$ cat src/rtl/daytime_pkg.sv
// Shared types and sizing helpers for the day-time phase scheduler.
package daytime_pkg;

  typedef enum logic [1:0] {
    ALL_RED = 2'd0,
    GREEN   = 2'd1,
    YELLOW  = 2'd2
  } phase_t;

  // A per-direction sum needs enough headroom to add every lane without overflow.
  function automatic int dir_sum_w(input int countW, input int lanesPerDir);
    return countW + $clog2(lanesPerDir) + 1;
  endfunction

endpackage

$ cat src/rtl/daytime_scheduler_if.sv
// Sensor-side and light-side signals of the day-time scheduler, grouped as one bundle.
interface daytime_scheduler_if #(
  parameter int NUM_DIRS      = 4,
  parameter int LANES_PER_DIR = 2,
  parameter int COUNT_W       = 8
);
  localparam int DIR_W = $clog2(NUM_DIRS);
  localparam int LANES = NUM_DIRS * LANES_PER_DIR;

  logic                       en;
  logic [LANES*COUNT_W-1:0]   lane_count;
  logic [LANES-1:0]           green_out;
  logic [LANES-1:0]           yellow_out;
  logic [DIR_W-1:0]           active_dir;
  logic                       phase_done;

  modport master (
    output en, lane_count,
    input  green_out, yellow_out, active_dir, phase_done
  );

  modport slave (
    input  en, lane_count,
    output green_out, yellow_out, active_dir, phase_done
  );
endinterface

$ cat src/rtl/daytime_scheduler_max_dir_select.sv
// Combinational masked argmax over direction sums; ties resolve to the lowest index.
module max_dir_select #(
  parameter int NUM_DIRS = 4,
  parameter int SUM_W    = 10,
  parameter int DIR_W    = $clog2(NUM_DIRS)
) (
  input  logic [NUM_DIRS*SUM_W-1:0] sums,
  input  logic [NUM_DIRS-1:0]       exclude,
  output logic [DIR_W-1:0]          idx,
  output logic                      valid,
  output logic [SUM_W-1:0]          maxVal
);

  // Strict greater-than keeps the earliest direction on ties.
  always_comb begin
    idx    = '0;
    valid  = 1'b0;
    maxVal = '0;
    for (int d = 0; d < NUM_DIRS; d++) begin
      if (!exclude[d] && (!valid || sums[d*SUM_W +: SUM_W] > maxVal)) begin
        idx    = DIR_W'(d);
        valid  = 1'b1;
        maxVal = sums[d*SUM_W +: SUM_W];
      end
    end
  end

endmodule

$ cat src/rtl/daytime_scheduler.sv
// Day-time phase scheduler: grants green to the busiest direction with min/max green
// timing and a yellow plus all-red clearance between grants.
module daytime_scheduler
  import daytime_pkg::*;
#(
  parameter int NUM_DIRS      = 4,
  parameter int LANES_PER_DIR = 2,
  parameter int COUNT_W       = 8,
  parameter int MIN_GREEN     = 4,
  parameter int MAX_GREEN     = 16,
  parameter int YELLOW_TIME   = 2,
  parameter int ALL_RED_TIME  = 1
) (
  input logic                clk,
  input logic                rst_n,
  daytime_scheduler_if.slave bus
);

  localparam int DIR_W   = $clog2(NUM_DIRS);
  localparam int SUM_W   = dir_sum_w(COUNT_W, LANES_PER_DIR);
  localparam int TIMER_W = $clog2(MAX_GREEN + 1);
  localparam int CNT_W   = TIMER_W + 1;
  localparam int LANES   = NUM_DIRS * LANES_PER_DIR;

  phase_t                     state, nxtState;
  logic [TIMER_W-1:0]         timer, nxtTimer;
  logic [DIR_W-1:0]           activeDir, nxtDir;
  logic                       prevValid, nxtPrevValid;
  logic [LANES-1:0]           greenReg, yellowReg, laneMask;
  logic                       doneReg, nxtDone;
  logic [NUM_DIRS*SUM_W-1:0]  sumsFlat;
  logic [SUM_W-1:0]           ownSum, selMax;
  logic [NUM_DIRS-1:0]        excludeMask;
  logic [DIR_W-1:0]           selIdx;
  logic                       selValid;
  logic [CNT_W-1:0]           cyclesInState, nxtCycles;

  always_comb begin
    sumsFlat = '0;
    for (int d = 0; d < NUM_DIRS; d++) begin
      for (int l = 0; l < LANES_PER_DIR; l++) begin
        sumsFlat[d*SUM_W +: SUM_W] = sumsFlat[d*SUM_W +: SUM_W]
          + SUM_W'(bus.lane_count[(d*LANES_PER_DIR+l)*COUNT_W +: COUNT_W]);
      end
    end
  end

  // Outside GREEN/YELLOW activeDir holds the last served direction, so it doubles as prev.
  assign ownSum        = sumsFlat[int'(activeDir)*SUM_W +: SUM_W];
  assign excludeMask   = (state == ALL_RED && !prevValid) ? '0 : (NUM_DIRS'(1) << activeDir);
  assign cyclesInState = {1'b0, timer} + CNT_W'(1);

  max_dir_select #(
    .NUM_DIRS (NUM_DIRS),
    .SUM_W    (SUM_W),
    .DIR_W    (DIR_W)
  ) selector (
    .sums    (sumsFlat),
    .exclude (excludeMask),
    .idx     (selIdx),
    .valid   (selValid),
    .maxVal  (selMax)
  );

  always_comb begin
    nxtState     = state;
    nxtTimer     = (&timer) ? timer : timer + TIMER_W'(1);
    nxtDir       = activeDir;
    nxtPrevValid = prevValid;
    case (state)
      ALL_RED: begin
        if (bus.en && cyclesInState >= CNT_W'(ALL_RED_TIME)) begin
          if (selValid && selMax != '0) begin
            nxtState = GREEN;
            nxtDir   = selIdx;
            nxtTimer = '0;
          end else if (prevValid && ownSum != '0) begin
            nxtState = GREEN;
            nxtTimer = '0;
          end
        end
      end
      GREEN: begin
        if (!bus.en || cyclesInState >= CNT_W'(MAX_GREEN) ||
            (cyclesInState >= CNT_W'(MIN_GREEN) &&
             (ownSum == '0 || (selValid && selMax > ownSum)))) begin
          nxtState = YELLOW;
          nxtTimer = '0;
        end
      end
      YELLOW: begin
        if (cyclesInState >= CNT_W'(YELLOW_TIME)) begin
          nxtState     = ALL_RED;
          nxtTimer     = '0;
          nxtPrevValid = 1'b1;
        end
      end
      default: begin
        nxtState = ALL_RED;
        nxtTimer = '0;
      end
    endcase
  end

  // Lights are decoded from the next state so the registered outputs line up with it.
  always_comb begin
    laneMask = '0;
    for (int d = 0; d < NUM_DIRS; d++) begin
      laneMask[d*LANES_PER_DIR +: LANES_PER_DIR] = {LANES_PER_DIR{nxtDir == DIR_W'(d)}};
    end
    nxtCycles = {1'b0, nxtTimer} + CNT_W'(1);
    nxtDone   = (nxtState == YELLOW) && (nxtCycles == CNT_W'(YELLOW_TIME));
  end

  always_ff @(posedge clk) begin
    if (!rst_n) begin
      state     <= ALL_RED;
      timer     <= '0;
      activeDir <= '0;
      prevValid <= 1'b0;
      greenReg  <= '0;
      yellowReg <= '0;
      doneReg   <= 1'b0;
    end else begin
      state     <= nxtState;
      timer     <= nxtTimer;
      activeDir <= nxtDir;
      prevValid <= nxtPrevValid;
      greenReg  <= (nxtState == GREEN)  ? laneMask : '0;
      yellowReg <= (nxtState == YELLOW) ? laneMask : '0;
      doneReg   <= nxtDone;
    end
  end

  assign bus.green_out  = greenReg;
  assign bus.yellow_out = yellowReg;
  assign bus.active_dir = activeDir;
  assign bus.phase_done = doneReg;

endmodule

$ cat src/flat_wrapper.sv
// flat-port wrapper written by rule: the top's interface ports become plain ports
module daytime_scheduler_flat import daytime_pkg::*;
#(
  parameter int NUM_DIRS      = 4,
  parameter int LANES_PER_DIR = 2,
  parameter int COUNT_W       = 8,
  parameter int MIN_GREEN     = 4,
  parameter int MAX_GREEN     = 16,
  parameter int YELLOW_TIME   = 2,
  parameter int ALL_RED_TIME  = 1
)
  (clk, rst_n, bus_en, bus_lane_count, bus_green_out, bus_yellow_out, bus_active_dir, bus_phase_done);
  daytime_scheduler_if #(.NUM_DIRS(NUM_DIRS), .LANES_PER_DIR(LANES_PER_DIR), .COUNT_W(COUNT_W)) bus_i ();
  input logic clk;
  input logic rst_n;
  input wire logic [$bits(bus_i.en)-1:0] bus_en;
  input wire logic [$bits(bus_i.lane_count)-1:0] bus_lane_count;
  output wire logic [$bits(bus_i.green_out)-1:0] bus_green_out;
  output wire logic [$bits(bus_i.yellow_out)-1:0] bus_yellow_out;
  output wire logic [$bits(bus_i.active_dir)-1:0] bus_active_dir;
  output wire logic [$bits(bus_i.phase_done)-1:0] bus_phase_done;
  assign bus_i.en = bus_en;
  assign bus_i.lane_count = bus_lane_count;
  assign bus_green_out = bus_i.green_out;
  assign bus_yellow_out = bus_i.yellow_out;
  assign bus_active_dir = bus_i.active_dir;
  assign bus_phase_done = bus_i.phase_done;
  daytime_scheduler #(.NUM_DIRS(NUM_DIRS), .LANES_PER_DIR(LANES_PER_DIR), .COUNT_W(COUNT_W), .MIN_GREEN(MIN_GREEN), .MAX_GREEN(MAX_GREEN), .YELLOW_TIME(YELLOW_TIME), .ALL_RED_TIME(ALL_RED_TIME)) u_core (.clk(clk), .rst_n(rst_n), .bus(bus_i));
endmodule
$ cat config.mk
export PLATFORM = ihp-sg13g2
export DESIGN_NAME = daytime_scheduler_flat
export DESIGN_NICKNAME = d
export VERILOG_FILES = /design/src/rtl/daytime_pkg.sv /design/src/rtl/daytime_scheduler_if.sv /design/src/rtl/daytime_scheduler_max_dir_select.sv /design/src/rtl/daytime_scheduler.sv /design/src/flat_wrapper.sv
export SDC_FILE = /design/constraint.sdc
export NUM_CORES = 1
export LEC_CHECK = 0
export ABC_AREA = 1
export BUFFER_PORTS_ARGS = -buffer_cell sg13g2_buf_2
export CELL_PAD_IN_SITES_DETAIL_PLACEMENT = 0
export CELL_PAD_IN_SITES_GLOBAL_PLACEMENT = 2
export CORE_MARGIN = 17
export CORE_UTILIZATION = 32
export CTS_BUF_LIST = sg13g2_buf_4
export DETAILED_ROUTE_END_ITERATION = 8
export GPL_ROUTABILITY_DRIVEN = 0
export PLACE_DENSITY_LB_ADDON = 0.25
export SLEW_MARGIN = 20
export SYNTH_ARGS = -nofsm -noshare
export SYNTH_HDL_FRONTEND = slang
export SYNTH_SLANG_ARGS = --single-unit
$ cat constraint.sdc
create_clock -name clk -period 4.96 [get_ports clk]
set_input_delay 0.744 -clock clk [delete_from_list [all_inputs] [get_ports clk]]
set_output_delay 0.744 -clock clk [all_outputs]
set_load 0.02 [all_outputs]
==> key figures <==
Critical path
  – Slowest-stage cell, CP: o21ai_1
  – Crit-path max FO: 8
  – Largest stage delay, worst path: 0.19 ns
  – Setup Crit Path Kind: in -> reg
  – Required time of the critical path: 5.03 ns
  – CP Capture Type: flip-flop
  – Crit-path most repeated cell: nand2_2
  – Worst endpoint data arrival time: 4.91 ns
  – Startpoint Class: input port

CTS
  – Latest clock arrival within the worst-skew pair: 0.18 ns
  – Cts bufs inserted: 5
  – Clock slew at reported path FFs: 0.04 ns
  – CTS H-Tree Depth: 2
  – Sink Count: 19
  – Worst-case clock buffer depth: 2
  – CTS root buf: buf_4
  – CTS tree: done
  – Hold buffer count at cts: 0

Synthesis
  – #FFs+latches synth: 19
  – Yosys cell types: 31
  – Post-Synthesis Cells: 591
  – Post-Syn Area: 5970 um^2
  – Syn avg cell area: 10.1 um^2
  – Sequential-to-total area share from yosys stat: 15.6%
  – Yosys Warn Count: 1
  – Synth area leaders: nand2_1 (20%), dfrbpq_1 (16%), xor2_1 (9.0%)
  – Area leader, netlist: nand2_1
  – Share of the synthesized area in the top cell type: 20.3%

Route
  – Average wire per standard cell: 20.1 um
  – Vias/cell: 5.20
  – DR iter-0 viols: 192
  – Routed via count: 3856
  – DRT Pass-1 Iters: 4
  – Post-route ant nets: 0
  – DR DRC count: 0
  – DRT Wirelength: 14900 um

STA
  – Tcrit/Tclk final: 97.6%
  – Setup Skew: 0.00479 ns
  – Pins Over Slew Limit: 0
  – Slew HR: 85.2%
  – RSZ-0062 raised after global routing: true
  – Fin Setup TNS: 0 ns
  – Max-fanout violation count: 0
  – Hold Violations, Final: 0
  – Final Setup Violations: 0
  – Crit path time final: 4.84 ns
  – Tightest Pin Transition: 0.372 ns
  – Final WS setup: 0.119 ns
  – Fmax: 0.207 GHz

Place
  – Port Buf Inserts: 85
  – Placed cell area: 6930 um^2
  – Setup WS pre-CTS: -0.110 ns
  – DP Wirelength: 12800 um
  – Dpl cells: 705

Floorplan
  – Die W: 171 um
  – Starting Density: 33.2%
  – Core Area: 18000 um^2
  – Die Y: 171 um
  – # rows: 35
  – # IOs: 86
  – N_taps: 0
  – Die area: 29100 um^2

Finish
  – Final Instance Count excl. Fillers: 741
  – Fin area: 7600 um^2
  – Area growth syn-to-layout: 27.3%
  – Util after Layout: 42.3%
  – Number of antenna diodes: 0
  – Share of post-route cells with drive strength above 1: 28.1%
  – Filler instances: 1271
  – Nets: 809

Global route
  – Largest net degree at the start of global routing: 9
  – Initial antenna violation count: 0
  – Vias in the first global route: 3860
  – GRT Overall Usage: 6.61%
  – Remaining Overflow, GRT: 0
  – First-pass GRT wire length: 22600 um

Run
  – Max-cap violations: 0

Power
  – PD cells: 187 nW/um^2
  – Peak supply drop: 4.67 mV
  – Leak pwr: 666 nW

Outcome
  – Status: finished, final reports clean

Min path
  – HP Class: reg -> reg
==> layer usage <==
metal	vias to the layer above	track usage (%)	wire length, um	share of wire, %
Metal5	-	0	0	0
Metal1	2158	-	-	-
Metal3	61	10.5	6070	41
Metal4	0	0	286	1.9
Metal2	1637	16.6	8540	57
==> flip-flops by register name (all words and copies together), names as in the netlist <==
signal and flops:
u_core.timer 5, u_core.bus.phase_done 1, u_core.bus.green_out 4, u_core.bus.yellow_out 4, u_core.state 2, u_core.prevValid 1, u_core.bus.active_dir 2
==> report_power, final <==
part	total [mW]	internal [mW]	switching [mW]
Sequential	0.235	0.226	0.00868
Clock	0.0707	0.0376	0.0326
Combinational	1.11	0.464	0.647
==> layout by cell type (no fill, tap or decap), types with 4 or more instances in the layout <==
master    synthesis  layout
xnor2_1          12      12
buf_4             1       6
xor2_1           37      37
buf_1             8      39
nor2_2            7      19
tiehi             1      19
nor2_1           60      48
a22oi_1           8       8
inv_1            63      63
and2_1           13      13
nor3_1            7       5
buf_2             0      89
nand3b_1          4       4
nand3_1          47      47
dfrbpq_1         19      19
nand2b_1         14      14
buf_8             3       8
a21o_1            5       5
o21ai_1          20      20
nor2b_2           0       4
nor2b_1          13       9
nand2_1         167     134
nand2_2          31      64
a21oi_2           3       8
a21oi_1          29      24
==> cells in the mapped netlist <==
library cell	count
dfrbpq_1	19
tiehi	1
buf_4	1
xor2_1	37
a22oi_1	8
o21ai_1	20
nor2b_1	13
buf_1	8
buf_8	3
nor4_1	3
nand2b_1	14
and2_1	13
nand4_1	3
a221oi_1	2
nand2b_2	3
a21oi_1	29
nand2_2	31
nand3_1	47
nor3_1	7
a21oi_2	3
nor2_2	7
a21o_1	5
inv_2	2
inv_1	63
nand2_1	167
or2_1	3
and3_1	2
nor2_1	60
nor4_2	1
nand3b_1	4
xnor2_1	12
==> worst max-delay path: cells and delay by family <==
family | cells | cell delay [ns]
AO/OA/AOI/OAI | 7 | 0.76
XOR/XNOR | 1 | 0.12
buffers and inverters | 9 | 0.99
AND/OR/NAND/NOR | 34 | 2.33
==> layout make-up <==
class | count | area [um^2] | area share, %
multi-input cells | 494 | 4750 | 62.5
repair buffers | 138 | 1340 | 17.6
flip-flops and latches | 19 | 931 | 12.3
inverters | 65 | 363 | 4.78
tie cells | 19 | 138 | 1.82
clock buffers | 5 | 72.6 | 0.956
clock inverters | 1 | 5.44 | 0.0717
==> logic make-up (layout without fill, tap and decap cells) <==
logic type / Yosys count / in the layout / share of synthesized area [%]
flip-flops: 19 / 19 / 15.6
AND/OR/NAND/NOR: 378 / 378 / 52.8
XOR/XNOR: 49 / 49 / 11.9
buffers and inverters: 77 / 209 / 8.39
AO/OA/AOI/OAI: 67 / 67 / 11.2
other: 1 / 19 / 0.122
==> per-stage QoR <==
stage | power (mW) | hold WS [ns]
floorplan | 0.909 | 0.302
global placement | 1.14 | 0.329
detailed placement | 1.15 | 0.329
CTS | 1.22 | 0.341
global route | 1.54 | 0.361
finish | 1.42 | 0.334
==> path summary, 6_finish.rpt <==
check	start	end	slack [ns]	cells past startpoint
setup / recovery	bus_lane_count[1]	u_core.bus.green_out[6]$_SDFF_PN0_	0.12	51
hold / removal	u_core.prevValid$_SDFFE_PN0P_	u_core.prevValid$_SDFFE_PN0P_	0.33	2
setup reg to reg	u_core.state[1]$_SDFF_PN0_	u_core.bus.green_out[6]$_SDFF_PN0_	0.50	51
hold reg to reg	u_core.prevValid$_SDFFE_PN0P_	u_core.prevValid$_SDFFE_PN0P_	0.33	2
==> repair_timing <==
item	in CTS	in global routing
endpoints found under the setup margin	0	17
gates resized for setup	0	75
setup buffers	0	30
(Power assumes the default switching activity.)
